<file path="src/rtl/lc3b_types.sv">
// ============================================================================
//  Module      : lc3b_types (package)
//  Description : Shared types and default geometry for the L1 merge buffer.
//                Holds the merge_state_t FSM encoding and WORD_W/WORDS
//                defaults used by l1_cache_merge_buffer.
//  Revision    : 1.0 - initial release
// ============================================================================
`default_nettype none

package lc3b_types;

    localparam int WORD_W_DEF = 16;
    localparam int WORDS_DEF  = 16;

    typedef enum logic [1:0] {
        IDLE  = 2'd0,
        ACCUM = 2'd1,
        DRAIN = 2'd2
    } merge_state_t;

endpackage

`default_nettype wire

</file>
<file path="src/rtl/l1_merge_byte_lane.sv">
// ============================================================================
//  Module      : l1_merge_byte_lane
//  Description : One byte of the merge line. Holds the data byte and its
//                dirty bit. A store always wins; a base byte is only loaded
//                while the byte is still clean, so a late fill never
//                overwrites store data.
//  Ports       : clk, reset_n   - clock, async active-low reset
//                clr_i          - synchronous clear of data and dirty
//                st_we_i/st_byte_i     - store write of this byte
//                base_we_i/base_byte_i - base capture for this byte
//                byte_o, dirty_o       - current byte and dirty flag
//  Revision    : 1.0 - initial release
// ============================================================================
`default_nettype none

module l1_merge_byte_lane (
    input  logic       clk,
    input  logic       reset_n,
    input  logic       clr_i,
    input  logic       st_we_i,
    input  logic [7:0] st_byte_i,
    input  logic       base_we_i,
    input  logic [7:0] base_byte_i,
    output logic [7:0] byte_o,
    output logic       dirty_o
);

    logic [7:0] data_q;
    logic       dirty_q;

    always_ff @(posedge clk or negedge reset_n) begin
        if (!reset_n) begin
            data_q  <= 8'h00;
            dirty_q <= 1'b0;
        end else if (clr_i) begin
            data_q  <= 8'h00;
            dirty_q <= 1'b0;
        end else if (st_we_i) begin
            data_q  <= st_byte_i;
            dirty_q <= 1'b1;
        end else if (base_we_i && !dirty_q) begin
            data_q  <= base_byte_i;
        end
    end

    assign byte_o  = data_q;
    assign dirty_o = dirty_q;

endmodule

`default_nettype wire

</file>
<file path="src/rtl/l1_cache_merge_buffer.sv">
// ============================================================================
//  Module      : l1_cache_merge_buffer
//  Description : Staging buffer between the L1 datapath and the data array.
//                Accumulates byte-masked stores into one line, merges them
//                over a base line (array hit or L2 fill, in either order) and
//                emits the merged line plus a dirty-byte mask via
//                out_valid/out_ready.
//  Ports       : clk, reset_n                  - clock, async active-low reset
//                st_valid/st_ready/st_offset/st_wdata/st_wmask - store beats
//                base_valid/base_line          - base line capture
//                commit, abort                 - close / discard the line
//                out_valid/out_ready/out_line/out_dirty - merged line output
//                dup_base                      - pulse on an ignored second base
//                stat_lines/stat_bytes         - saturating statistics
//                                                (only with L1_MERGE_STATS_EN)
//  Config      : `define L1_MERGE_STATS_EN to add the statistics ports.
//  Revision    : 1.0 - initial release
// ============================================================================
`default_nettype none

module l1_cache_merge_buffer
    import lc3b_types::*;
#(
    parameter int WORD_W = WORD_W_DEF,
    parameter int WORDS  = WORDS_DEF,
    parameter int BE_W   = WORD_W / 8,
    parameter int OFF_W  = $clog2(WORDS),
    parameter int LINE_W = WORD_W * WORDS
) (
    input  logic                clk,
    input  logic                reset_n,
    input  logic                st_valid,
    output logic                st_ready,
    input  logic [OFF_W-1:0]    st_offset,
    input  logic [WORD_W-1:0]   st_wdata,
    input  logic [BE_W-1:0]     st_wmask,
    input  logic                base_valid,
    input  logic [LINE_W-1:0]   base_line,
    input  logic                commit,
    input  logic                abort,
    output logic                out_valid,
    input  logic                out_ready,
    output logic [LINE_W-1:0]   out_line,
    output logic [LINE_W/8-1:0] out_dirty,
    output logic                dup_base
`ifdef L1_MERGE_STATS_EN
    ,
    output logic [15:0]         stat_lines,
    output logic [15:0]         stat_bytes
`endif
);

    localparam int NBYTES = LINE_W / 8;

    merge_state_t state_q;
    logic         have_base_q;
    logic         out_valid_q;
    logic         st_ready_q;
    logic         dup_base_q;

    logic w_live;
    logic w_abort;
    logic w_st_accept;
    logic w_base_take;
    logic w_dup;
    logic w_out_hs;
    logic w_clr;
    logic w_commit;

    // Inputs are only acted on outside DRAIN; abort suppresses any same-cycle
    // store, base capture or commit.
    assign w_live      = (state_q != DRAIN);
    assign w_abort     = abort && w_live;
    assign w_st_accept = st_valid && st_ready_q && w_live && !abort;
    assign w_base_take = base_valid && w_live && !have_base_q && !abort;
    assign w_dup       = base_valid && have_base_q && (state_q == ACCUM);
    assign w_out_hs    = out_valid_q && out_ready;
    assign w_clr       = w_abort || w_out_hs;
    // A base arriving in the commit cycle is enough to close the line.
    assign w_commit    = (state_q == ACCUM) && commit && !abort &&
                         (have_base_q || base_valid);

    always_ff @(posedge clk or negedge reset_n) begin
        if (!reset_n) begin
            state_q     <= IDLE;
            have_base_q <= 1'b0;
            out_valid_q <= 1'b0;
            st_ready_q  <= 1'b1;
            dup_base_q  <= 1'b0;
        end else begin
            dup_base_q <= w_dup;
            if (w_clr) begin
                state_q     <= IDLE;
                have_base_q <= 1'b0;
                out_valid_q <= 1'b0;
                st_ready_q  <= 1'b1;
            end else begin
                if (w_base_take) begin
                    have_base_q <= 1'b1;
                end
                case (state_q)
                    IDLE: begin
                        if (st_valid || base_valid) begin
                            state_q <= ACCUM;
                        end
                    end
                    ACCUM: begin
                        if (w_commit) begin
                            state_q     <= DRAIN;
                            out_valid_q <= 1'b1;
                            st_ready_q  <= 1'b0;
                        end
                    end
                    DRAIN: begin
                    end
                    default: begin
                        state_q <= IDLE;
                    end
                endcase
            end
        end
    end

    assign st_ready  = st_ready_q;
    assign out_valid = out_valid_q;
    assign dup_base  = dup_base_q;

    genvar gi;
    generate
        for (gi = 0; gi < NBYTES; gi++) begin : g_lane
            logic w_st_we;
            assign w_st_we = w_st_accept &&
                             (st_offset == OFF_W'(gi / BE_W)) &&
                             st_wmask[gi % BE_W];

            l1_merge_byte_lane u_lane (
                .clk         (clk),
                .reset_n     (reset_n),
                .clr_i       (w_clr),
                .st_we_i     (w_st_we),
                .st_byte_i   (st_wdata[8*(gi % BE_W) +: 8]),
                .base_we_i   (w_base_take),
                .base_byte_i (base_line[8*gi +: 8]),
                .byte_o      (out_line[8*gi +: 8]),
                .dirty_o     (out_dirty[gi])
            );
        end
    endgenerate

`ifdef L1_MERGE_STATS_EN
    logic [15:0] stat_lines_q;
    logic [15:0] stat_bytes_q;
    logic [15:0] w_nbytes;
    logic [16:0] w_bytes_sum;

    assign w_nbytes    = w_st_accept ? 16'($countones(st_wmask)) : 16'd0;
    assign w_bytes_sum = {1'b0, stat_bytes_q} + {1'b0, w_nbytes};

    always_ff @(posedge clk or negedge reset_n) begin
        if (!reset_n) begin
            stat_lines_q <= 16'd0;
            stat_bytes_q <= 16'd0;
        end else begin
            if (w_out_hs && (stat_lines_q != 16'hFFFF)) begin
                stat_lines_q <= stat_lines_q + 16'd1;
            end
            stat_bytes_q <= w_bytes_sum[16] ? 16'hFFFF : w_bytes_sum[15:0];
        end
    end

    assign stat_lines = stat_lines_q;
    assign stat_bytes = stat_bytes_q;
`endif

endmodule

`default_nettype wire

</file>
<file path="config.mk">
export PLATFORM = asap7
export DESIGN_NAME = l1_cache_merge_buffer
export DESIGN_NICKNAME = d
export VERILOG_FILES = /design/src/rtl/lc3b_types.sv /design/src/rtl/l1_merge_byte_lane.sv /design/src/rtl/l1_cache_merge_buffer.sv
export SDC_FILE = /design/constraint.sdc
export NUM_CORES = 1
export LEC_CHECK = 0
export BUFFER_PORTS_ARGS = -buffer_cell BUFx4_ASAP7_75t_R
export CAP_MARGIN = 20
export CORE_UTILIZATION = 54
export CORNER = BC
export DETAILED_ROUTE_END_ITERATION = 6
export PLACE_DENSITY = 0.82
export SETUP_SLACK_MARGIN = 20.0
export SLEW_MARGIN = 20
export SYNTH_ARGS = -nofsm -noshare
export SYNTH_HDL_FRONTEND = slang
export SYNTH_SLANG_ARGS = --single-unit
export TNS_END_PERCENT = 30
</file>
<file path="constraint.sdc">
# times in ps, capacitances in fF
create_clock -name clk -period 230 [get_ports clk]
set_input_delay 34.5 -clock clk [delete_from_list [all_inputs] [get_ports clk]]
set_output_delay 34.5 -clock clk [all_outputs]
set_load 1 [all_outputs]
</file>
==> flow_metrics.py, run 1 <==
metrics = {
    "run_status": {
        "status": "finished clean",
    },
    "grt": {
        "overflow": 0,
        "grt_pass1_vias": 24211,
        "track_usage_pct": 19.6,
        "grt_pass1_wl_mm": 14.4,
        "grt_max_degree": 53,
    },
    "yosys": {
        "yosys_register_bits": 294,
        "syn_avg_cell_area_um2": 0.143,
        "synth_cell_types": 29,
        "ys_async_sr_fraction_pct": 100,
        "synth_top_area_share_pct": 42.2,
        "synth_ff_type": "DFFASRHQNx1",
        "syn-cell-area_um2": 264,
        "synth_area_leader_cell": "DFFASRHQNx1",
        "synth_area_leaders": "DFFASRHQNx1 42%, OAI22x1 14%, AOI21x1 13%, AND4x1 9.4%, INVx1 5.0%",
        "synth_most_common_cell": "INVx1",
        "seq_area_frac_synth_pct": 42.2,
        "synthCells": 1849,
        "yosysWarnings": 1,
        "synth_common_cells": "300 x INVx1, 294 x DFFASRHQNx1, 290 x AOI21x1, 256 x OAI22x1, 243 x AND4x1",
    },
    "run": {
        "cap_violations": 0,
    },
    "power": {
        "p_switching_mw": 1.81,
        "p_seq_share_pct": 31.8,
        "ir_drop_uv": 12300,
        "power_frac_comb_pct": 38.6,
        "fin_total_pwr_mw": 4.91,
        "intPower_mw": 3.09,
        "clockPowerShare_pct": 29.5,
        "leakagePower_nw": 189,
        "p_per_area_mw_per_mm2": 12800,
        "p_sw_share_pct": 37.0,
    },
    "die": {
        "die_h_um": 24.1,
        "die-area_um2": 581,
        "die_width_um": 24.1,
        "ios": 576,
        "rows": 81,
        "core_um2": 482,
        "start_util_pct": 54.8,
    },
    "timing": {
        "grt_setup_unrepaired": "yes",
        "min_period_ps": 218,
        "slew_violations": 0,
        "setup_ws_ps": 12.4,
        "max-slew-margin-rel_pct": 37.1,
        "finClkSkew_ps": 6.30,
        "setup_viol": 0,
        "post-route-period-util_pct": 94.6,
        "worst_pin_slew_ps": 201,
        "fmax_mhz": 4590,
        "fin_setup_tns_ps": 0,
        "holdWs_ps": 1.37,
        "hold_violations": 0,
    },
    "clocking": {
        "clk_pin_slew_ps": 14,
        "clock_sinks": 294,
        "clk_latency_ps": 69,
        "cts-root-buf": "BUFx8",
        "h-tree-depth": 1,
        "cts_buffer_depth": 3,
        "numCtsBuffers": 17,
        "cts_tree": "done",
    },
    "finish": {
        "nets": 3441,
        "drive_above_1_share_pct": 42.2,
        "stdcell_count": 3328,
        "areaGrowthSynthToFinish_pct": 44.8,
        "n_fill_cell": 1932,
        "antenna-diode-count": 0,
    },
    "critical_path": {
        "crit_arrival_ps": 267,
        "cp-end-kind": "register",
        "critPathLaunchType": "register",
        "crit_fanout": 36,
        "path_class": "register to register",
        "reg2reg_depth": 8,
        "crit-reg2reg-launch": "st_ready$_DFFE_PN1P_",
        "required_ps": 279,
        "crit_path_start": "st_ready$_DFFE_PN1P_",
    },
    "placement": {
        "place_worst_setup_slack_ps": 4.45,
        "gp_congestion": 0.601,
        "io_buffers": 575,
        "placed_cells": 2742,
        "hpwlAfterDp_mm": 6.64,
    },
    "routing": {
        "first_iter_violations": 812,
        "drtPass1Iterations": 4,
        "drc": 0,
        "wl_per_cell_um": 2.98,
        "wl_m3_mm": 4.90,
        "vias_per_cell": 8.11,
        "drt-m2-wl_mm": 2.70,
        "num_vias": 26995,
        "m4_length_mm": 1.78,
        "ant_nets": 0,
        "drt-total-wl_mm": 9.91,
    },
    "min_path": {
        "hold_class": "input pin to register",
        "min_path_cells": 4,
        "min_from": "base_line[222]",
    },
}
## power groups by stage
stage	combinational, mW	sequential, mW	clock [mW]
final	1.90	1.56	1.45
after global routing	1.95	1.56	1.48
after CTS	1.80	1.55	1.43
after detailed placement	1.55	1.58	0
after global placement	1.53	1.58	0
after floorplan	0.912	1.56	0
## cells in the final DEF, fill, tap and decap left out, drive strengths merged, types with 10 or more instances in the layout
cell type,instances
AOI21,290
AND2,19
OA21,10
BUF,1258
INV,310
TIEHI,294
AND3,23
AO221,29
OAI22,256
OR3,82
AND4,243
DFFASRHQN,294
AO21,32
NAND2,11
## layout make-up
type	count	area, µm²	area share (%)
Timing Repair Buffer	1235	114	29.9
Clock buffer	23	5.92	1.55
Inverter	304	13.4	3.50
Sequential cell	294	111	29.2
Clock inverter	6	0.539	0.141
Tie cell	294	12.9	3.36
Tap cell	162	4.72	1.24
Multi-Input combinational cell	1010	119	31.1
## through the flow
step / area (µm²) / utilization [%]
floorplan: 277 / -
global placement: 330 / 68.5
detailed placement: 330 / 68.5
CTS: 378 / 78.4
global route: 382 / 79.3
finish: 382 / 79.3
## worst max-delay path: stages (launching register included)
cell and delay, ps:
DFFASRHQNx1 42, OR2x2 21, AOI211x1 13, BUFx3 20
BUFx6f 17, BUFx12f 19, AND4x1 30, AOI21x1 9
OAI22x1 12
## what timing repair did
action / 4_1_cts / 5_1_grt
hold endpoints to repair: 314 / 0
setup buffers: 14 / 17
hold buffers: 512 / 0
resized for setup: 67 / 50
cloned: 4 / 10
pin swaps: 2 / 72
setup endpoints to repair: 256 / 256
## sequential cells by signal (all words and copies together), names as in the netlist
| register | count |
|---|---|
| g_lane.u_lane.byte_o | 256 |
| g_lane.u_lane.dirty_o | 32 |
| state_q | 2 |
| dup_base | 1 |
| have_base_q | 1 |
| out_valid | 1 |
| st_ready | 1 |
## cell families after synthesis
kind of cell	synth area share [%]
AND/OR/NAND/NOR	14.2
flip-flops	42.2
buffers and inverters	13.2
other	0.0166
AO/OA/AOI/OAI	30.4
## routing by layer
| layer | vias to the layer above | GRT usage (%) | share of wire, % |
|---|---|---|---|
| M1 | 8867 | - | - |
| M2 | 14154 | 42.9 | 27 |
| M3 | 3433 | 40.9 | 49 |
| M4 | 529 | 6.68 | 18 |
| M5 | 12 | 5.70 | 5.2 |
| M6 | 0 | 0 | 0.071 |
| M7 | - | 0 | 0 |
## final timing paths
check	endpoint	slack, ps
hold / removal	g_lane[27].u_lane.byte_o[6]$_DFFE_PN0P_	1
max in group asynchronous	g_lane[13].u_lane.byte_o[5]$_DFFE_PN0P_	128
setup reg to reg	g_lane[21].u_lane.byte_o[0]$_DFFE_PN0P_	12
hold reg to reg	g_lane[17].u_lane.byte_o[0]$_DFFE_PN0P_	38
min in group asynchronous	st_ready$_DFFE_PN1P_	9
setup / recovery	g_lane[21].u_lane.byte_o[0]$_DFFE_PN0P_	12
Power figures use the tool's default switching activity.
==> run 2, diff against run 1 <==
--- a/config.mk
+++ b/config.mk
@@ -10,7 +10,7 @@
 export CORE_UTILIZATION = 54
 export CORNER = BC
 export DETAILED_ROUTE_END_ITERATION = 6
-export PLACE_DENSITY = 0.82
+export PLACE_DENSITY_LB_ADDON = 0.12
 export SETUP_SLACK_MARGIN = 20.0
 export SLEW_MARGIN = 20
 export SYNTH_ARGS = -nofsm -noshare
==> flow_metrics.py, run 2 (synthesized netlist as in run 1, its figures left out) <==
metrics = {
    "grt": {
        "grt_max_degree": 51,
        "grt_pass1_vias": 23822,
        "track_usage_pct": 18.9,
        "grt_pass1_wl_mm": 13.9,
        "overflow": 0,
    },
    "timing": {
        "worst_pin_slew_ps": 196,
        "fmax_mhz": 4520,
        "fin_setup_tns_ps": 0,
        "grt_setup_unrepaired": "yes",
        "max-slew-margin-rel_pct": 38.6,
        "setup_viol": 0,
        "setup_ws_ps": 8.91,
        "finClkSkew_ps": 6.03,
        "min_period_ps": 221,
        "slew_violations": 0,
        "holdWs_ps": 2.57,
        "post-route-period-util_pct": 96.1,
        "hold_violations": 0,
    },
    "power": {
        "p_sw_share_pct": 36.4,
        "clockPowerShare_pct": 29.6,
        "p_switching_mw": 1.76,
        "power_frac_comb_pct": 38.2,
        "leakagePower_nw": 188,
        "intPower_mw": 3.08,
        "ir_drop_uv": 10600,
        "p_per_area_mw_per_mm2": 12700,
        "p_seq_share_pct": 32.2,
        "fin_total_pwr_mw": 4.84,
    },
    "die": {
        "core_um2": 482,
        "start_util_pct": 54.8,
        "ios": 576,
        "die_width_um": 24.1,
        "die_h_um": 24.1,
        "die-area_um2": 581,
        "rows": 81,
    },
    "placement": {
        "placed_cells": 2745,
        "hpwlAfterDp_mm": 6.64,
        "io_buffers": 575,
        "gp_congestion": 0.616,
        "place_worst_setup_slack_ps": 3.05,
    },
    "finish": {
        "layout_commonest_cell": "BUFx4",
        "largest_reg_flops": 256,
        "areaGrowthSynthToFinish_pct": 44.1,
        "layout_common_cells": "574 x BUFx4, 514 x BUFx2, 299 x INVx1",
        "stdcell_count": 3318,
        "nets": 3431,
        "drive_above_1_share_pct": 42.2,
        "antenna-diode-count": 0,
    },
    "clocking": {
        "cts_tree": "done",
        "cts-root-buf": "BUFx8",
        "numCtsBuffers": 16,
        "clk_latency_ps": 67,
        "clk_pin_slew_ps": 14,
        "cts_buffer_depth": 3,
        "clock_sinks": 294,
        "h-tree-depth": 1,
    },
    "critical_path": {
        "cp.buffers_inverters": 3,
        "crit_arrival_ps": 270,
        "crit_path_max_incr_delay_ps": 43,
        "slowest_stage": "DFFASRHQNx1",
        "cp-end-kind": "register",
        "crit_family": "buffers and inverters",
        "crit_fanout": 42,
        "path_class": "register to register",
        "required_ps": 279,
        "cpMostUsedCell": "BUFx12f",
        "critPathLaunchType": "register",
        "cp_cell_sequence": "OR2x2 -> AOI211x1 -> BUFx6f -> BUFx12f -> BUFx12f -> AND4x1 -> AOI21x1 -> OAI22x1",
    },
    "routing": {
        "vias_per_cell": 7.92,
        "wl_per_cell_um": 2.82,
        "drt-total-wl_mm": 9.37,
        "first_iter_violations": 702,
        "drtPass1Iterations": 4,
        "num_vias": 26264,
        "ant_nets": 0,
        "drc": 0,
    },
    "min_path": {
        "hold_class": "input pin to register",
    },
    "run": {
        "cap_violations": 0,
    },
    "run_status": {
        "status": "finished clean",
    },
}
run 2: changes by cell type in the layout (fill, tap and decap cells not counted), moves of 2 or more:
| cell | previous run | this run |
|---|---|---|
| BUFx4f | 7 | 3 |
| AO21x1 | 4 | 1 |
| AO21x2 | 28 | 31 |
| BUFx12f | 11 | 8 |
| BUFx6f | 53 | 56 |
| OR3x1 | 81 | 78 |
| OR3x2 | 1 | 4 |
| BUFx10 | 2 | 0 |
| BUFx3 | 74 | 76 |
| BUFx4 | 576 | 574 |
| INVx5 | 2 | 0 |
run 2: power by group through the flow:
stage | logic [mW] | registers [mW] | clock network, mW
global route | 1.91 | 1.56 | 1.48
finish | 1.85 | 1.56 | 1.44
detailed placement | 1.56 | 1.58 | 0
global placement | 1.55 | 1.58 | 0
floorplan | 0.912 | 1.56 | 0
CTS | 1.80 | 1.55 | 1.42
run 2: tightest hold or removal path, cell delays in order:
cell     delay, ps
BUFx2           11
BUFx4           18
AOI21x1          9
OAI22x1          6
run 2: area by class of cell:
cell class                 count  area, µm²
inverter                     304       13.4
clock inverter                 4      0.321
sequential                   294        111
timing repair buffer        1229        113
tap                          162       4.72
tie                          294       12.9
multi-input combinational   1007        119
clock buffer                  24       6.09
fill                        2031        101
run 2: metal layers:
metal	up-vias	global-route usage [%]	wire length, µm
M1	8845	-	-
M4	470	6.59	1650
M2	13884	42.2	2670
M6	2	0	0
M3	3059	38.8	4620
M7	-	0	0
M5	4	5.08	438
run 2: worst paths after layout:
| check | from | end | slack, ps | cells after the start |
|---|---|---|---|---|
| worst min-delay path | base_line[33] | g_lane[4].u_lane.byte_o[1]$_DFFE_PN0P_ | 3 | 4 |
| worst min register to register | g_lane[27].u_lane.byte_o[7]$_DFFE_PN0P_ | g_lane[27].u_lane.byte_o[7]$_DFFE_PN0P_ | 37 | 1 |
| worst max-delay path | st_ready$_DFFE_PN1P_ | g_lane[21].u_lane.byte_o[5]$_DFFE_PN0P_ | 9 | 8 |
| worst max register to register | st_ready$_DFFE_PN1P_ | g_lane[21].u_lane.byte_o[5]$_DFFE_PN0P_ | 9 | 8 |
| min in group asynchronous | reset_n | st_ready$_DFFE_PN1P_ | 9 | 4 |
| max in group asynchronous | reset_n | g_lane[6].u_lane.dirty_o$_DFFE_PN0P_ | 125 | 5 |
run 2: repair_timing:
item,in CTS,in global routing
setup buffers,18,11
endpoints found under the hold margin,311,2
gates resized for setup,60,22
hold buffers,510,2
gates cloned,2,2
setup endpoints to repair,248,259
pin swaps,24,54
run 2: per-stage QoR:
stage	area [µm²]	util (%)
2_1_floorplan	277	-
3_3_place_gp	331	68.7
3_5_place_dp	331	68.7
4_1_cts	378	78.5
5_1_grt	381	79.0
6_report	381	79.0
==> run 3, diff against run 2 <==
--- a/config.mk
+++ b/config.mk
@@ -7,12 +7,11 @@
 export LEC_CHECK = 0
 export BUFFER_PORTS_ARGS = -buffer_cell BUFx4_ASAP7_75t_R
 export CAP_MARGIN = 20
-export CORE_UTILIZATION = 54
+export CORE_UTILIZATION = 49
 export CORNER = BC
 export DETAILED_ROUTE_END_ITERATION = 6
 export PLACE_DENSITY_LB_ADDON = 0.12
 export SETUP_SLACK_MARGIN = 20.0
-export SLEW_MARGIN = 20
 export SYNTH_ARGS = -nofsm -noshare
 export SYNTH_HDL_FRONTEND = slang
 export SYNTH_SLANG_ARGS = --single-unit
==> constraint.sdc (replaced) <==
# times in ps, capacitances in fF
create_clock -name clk -period 190 [get_ports clk]
set_input_delay 38 -clock clk [delete_from_list [all_inputs] [get_ports clk]]
set_output_delay 38 -clock clk [all_outputs]
set_load 1 [all_outputs]
==> flow_metrics.py, run 3 (synthesized netlist as in run 1, its figures left out) <==
metrics = {
    "min_path": {
        "hold_class": "input pin to register",
        "min_path_cells": 4,
        "min_from": "base_line[95]",
    },
    "critical_path": {
        "timing.rr.end": "g_lane[23].u_lane.byte_o[3]$_DFFE_PN0P_",
        "crit_path_start": "state_q[0]$_DFFE_PN0P_",
        "r2r_setup_slack_ps": -28,
        "crit_arrival_ps": 269,
        "cp-end-kind": "register",
        "crit_fanout": 8,
        "path_class": "register to register",
        "critPathLaunchType": "register",
        "reg2reg_depth": 7,
        "crit_end": "g_lane[23].u_lane.byte_o[3]$_DFFE_PN0P_",
        "crit-reg2reg-launch": "state_q[0]$_DFFE_PN0P_",
        "required_ps": 241,
    },
    "clocking": {
        "cts_buffer_depth": 3,
        "clock_sinks": 294,
        "cts_tree": "done",
        "clk_pin_slew_ps": 18,
        "cts-root-buf": "BUFx8",
        "clk_latency_ps": 67,
        "numCtsBuffers": 17,
        "h-tree-depth": 1,
    },
    "run": {
        "cap_violations": 0,
    },
    "power": {
        "clockPowerShare_pct": 29.4,
        "p_sw_share_pct": 36.6,
        "p_switching_mw": 2.21,
        "p_per_area_mw_per_mm2": 15300,
        "ir_drop_uv": 7460,
        "power_frac_comb_pct": 39.2,
        "leakagePower_nw": 213,
        "intPower_mw": 3.82,
        "p_seq_share_pct": 31.4,
    },
    "routing": {
        "drtPass1Iterations": 4,
        "drc": 0,
        "drt-total-wl_mm": 9.79,
        "ant_nets": 0,
        "wl_per_cell_um": 2.92,
        "vias_per_cell": 7.81,
        "num_vias": 26148,
        "first_iter_violations": 532,
    },
    "run_status": {
        "violations": "negative setup slack",
        "status": "complete, but fails checks",
    },
    "die": {
        "die_width_um": 25.2,
        "core_um2": 532,
        "die-area_um2": 636,
        "rows": 85,
        "die_h_um": 25.2,
        "start_util_pct": 49.7,
        "ios": 576,
    },
    "grt": {
        "grt_pass1_vias": 23595,
        "grt_pass1_wl_mm": 14.1,
        "grt_max_degree": 49,
        "overflow": 0,
        "track_usage_pct": 17.7,
    },
    "finish": {
        "largest_reg_flops": 256,
        "layout_common_cells": "438 x BUFx2, 294 x INVx1, 294 x DFFASRHQNx1, 294 x TIEHIx1, 290 x AOI21x1",
        "multiInputGateArea_um2": 118,
        "stdcell_count": 3350,
        "antenna-diode-count": 0,
        "regArea_um2": 111,
        "layout_commonest_cell": "BUFx2",
        "n_fill_cell": 2386,
        "fin_area_um2": 394,
        "drive_above_1_share_pct": 41.7,
        "nets": 3455,
        "areaGrowthSynthToFinish_pct": 49.2,
    },
    "timing": {
        "slew_violations": 0,
        "fmax_mhz": 4590,
        "min_period_ps": 218,
        "grt_setup_unrepaired": "yes",
        "setup_ws_ps": -27.9,
        "worst_pin_slew_ps": 112,
        "setup_viol": 257,
        "hold_violations": 0,
        "post-route-period-util_pct": 115,
        "max-slew-margin-rel_pct": 65.1,
        "finClkSkew_ps": 6.98,
    },
    "placement": {
        "placed_cells": 2867,
        "placed_cell_area_um2": 346,
        "gp_congestion": 0.617,
        "io_buffers": 575,
        "hpwlAfterDp_mm": 6.88,
    },
}
==> run 3: cell count changes in the layout (fill, tap and decap cells not counted), moves of 5 or more <==
cell | previous run | this run
AO21x1 | 1 | 31
BUFx4f | 3 | 285
INVx1 | 299 | 294
BUFx4 | 574 | 285
AO21x2 | 31 | 1
BUFx3 | 76 | 85
BUFx2 | 514 | 438
BUFx6f | 56 | 149
==> run 3: what timing repair did <==
| item | CTS | global route |
|---|---|---|
| cloned | 5 | 4 |
| hold buffers | 404 | 32 |
| setup buffers | 7 | 2 |
| hold endpoints to repair | 290 | 32 |
| gates resized for setup | 191 | 187 |
| pin swaps | 128 | 74 |
| setup endpoints to repair | 579 | 580 |
==> run 3: worst min path at each step <==
stage                                              endpoint
finish              g_lane[11].u_lane.byte_o[7]$_DFFE_PN0P_
global route         g_lane[4].u_lane.byte_o[4]$_DFFE_PN0P_
CTS                 g_lane[21].u_lane.byte_o[0]$_DFFE_PN0P_
detailed placement  g_lane[24].u_lane.byte_o[3]$_DFFE_PN0P_
global placement    g_lane[24].u_lane.byte_o[2]$_DFFE_PN0P_
floorplan                              st_ready$_DFFE_PN1P_
==> run 3: per-stage QoR <==
step           power (mW)  TNS, ps  util [%]  hold slack (ps)  setup WS, ps
6_report             6.02    -5819      74.1            0.637         -27.9
4_1_cts              5.93    -4045      73.0         0.000319         -19.5
2_1_floorplan        3.05    -2694         -             12.2         -11.8
3_3_place_gp         3.93    -5348      65.1             36.1         -27.2
5_1_grt              6.15    -6736      74.1           -0.566         -31.5
3_5_place_dp         3.94    -5774      65.1             35.9         -29.8
==> run 3: critical path, stage by stage, from the launching register on <==
cell	delay [ps]
DFFASRHQNx1	54
BUFx3	22
AO211x2	30
BUFx6f	21
OR3x1	21
AO21x1	19
BUFx6f	17
OAI22x1	12
==> run 3: routing by layer <==
metal  part of all wire [%]  global-route usage, %  vias up  wire length, µm
M1                        -                      -     8893                -
M2                       30                   38.9    14073             2930
M3                       49                   36.2     2701             4840
M4                       15                   5.68      477             1480
M5                      5.4                   5.64        2              529
M6                        0                      0        2                0
M7                     0.10                  0.157        -               10
==> run 3: cell type report <==
cell class | count | area share [%]
timing repair buffer | 1251 | 32.1
multi-input combinational | 1008 | 30.0
sequential | 294 | 28.3
inverter | 304 | 3.42
tie | 294 | 3.26
clock buffer | 23 | 1.54
tap | 170 | 1.26
clock inverter | 6 | 0.130
==> run 3: power groups by stage <==
stage / combinational [mW] / clock [mW] / sequential [mW]
2_1_floorplan: 1.15 / 0 / 1.90
3_3_place_gp: 2.01 / 0 / 1.92
5_1_grt: 2.43 / 1.83 / 1.90
4_1_cts: 2.28 / 1.77 / 1.89
3_5_place_dp: 2.03 / 0 / 1.92
6_report: 2.36 / 1.77 / 1.89
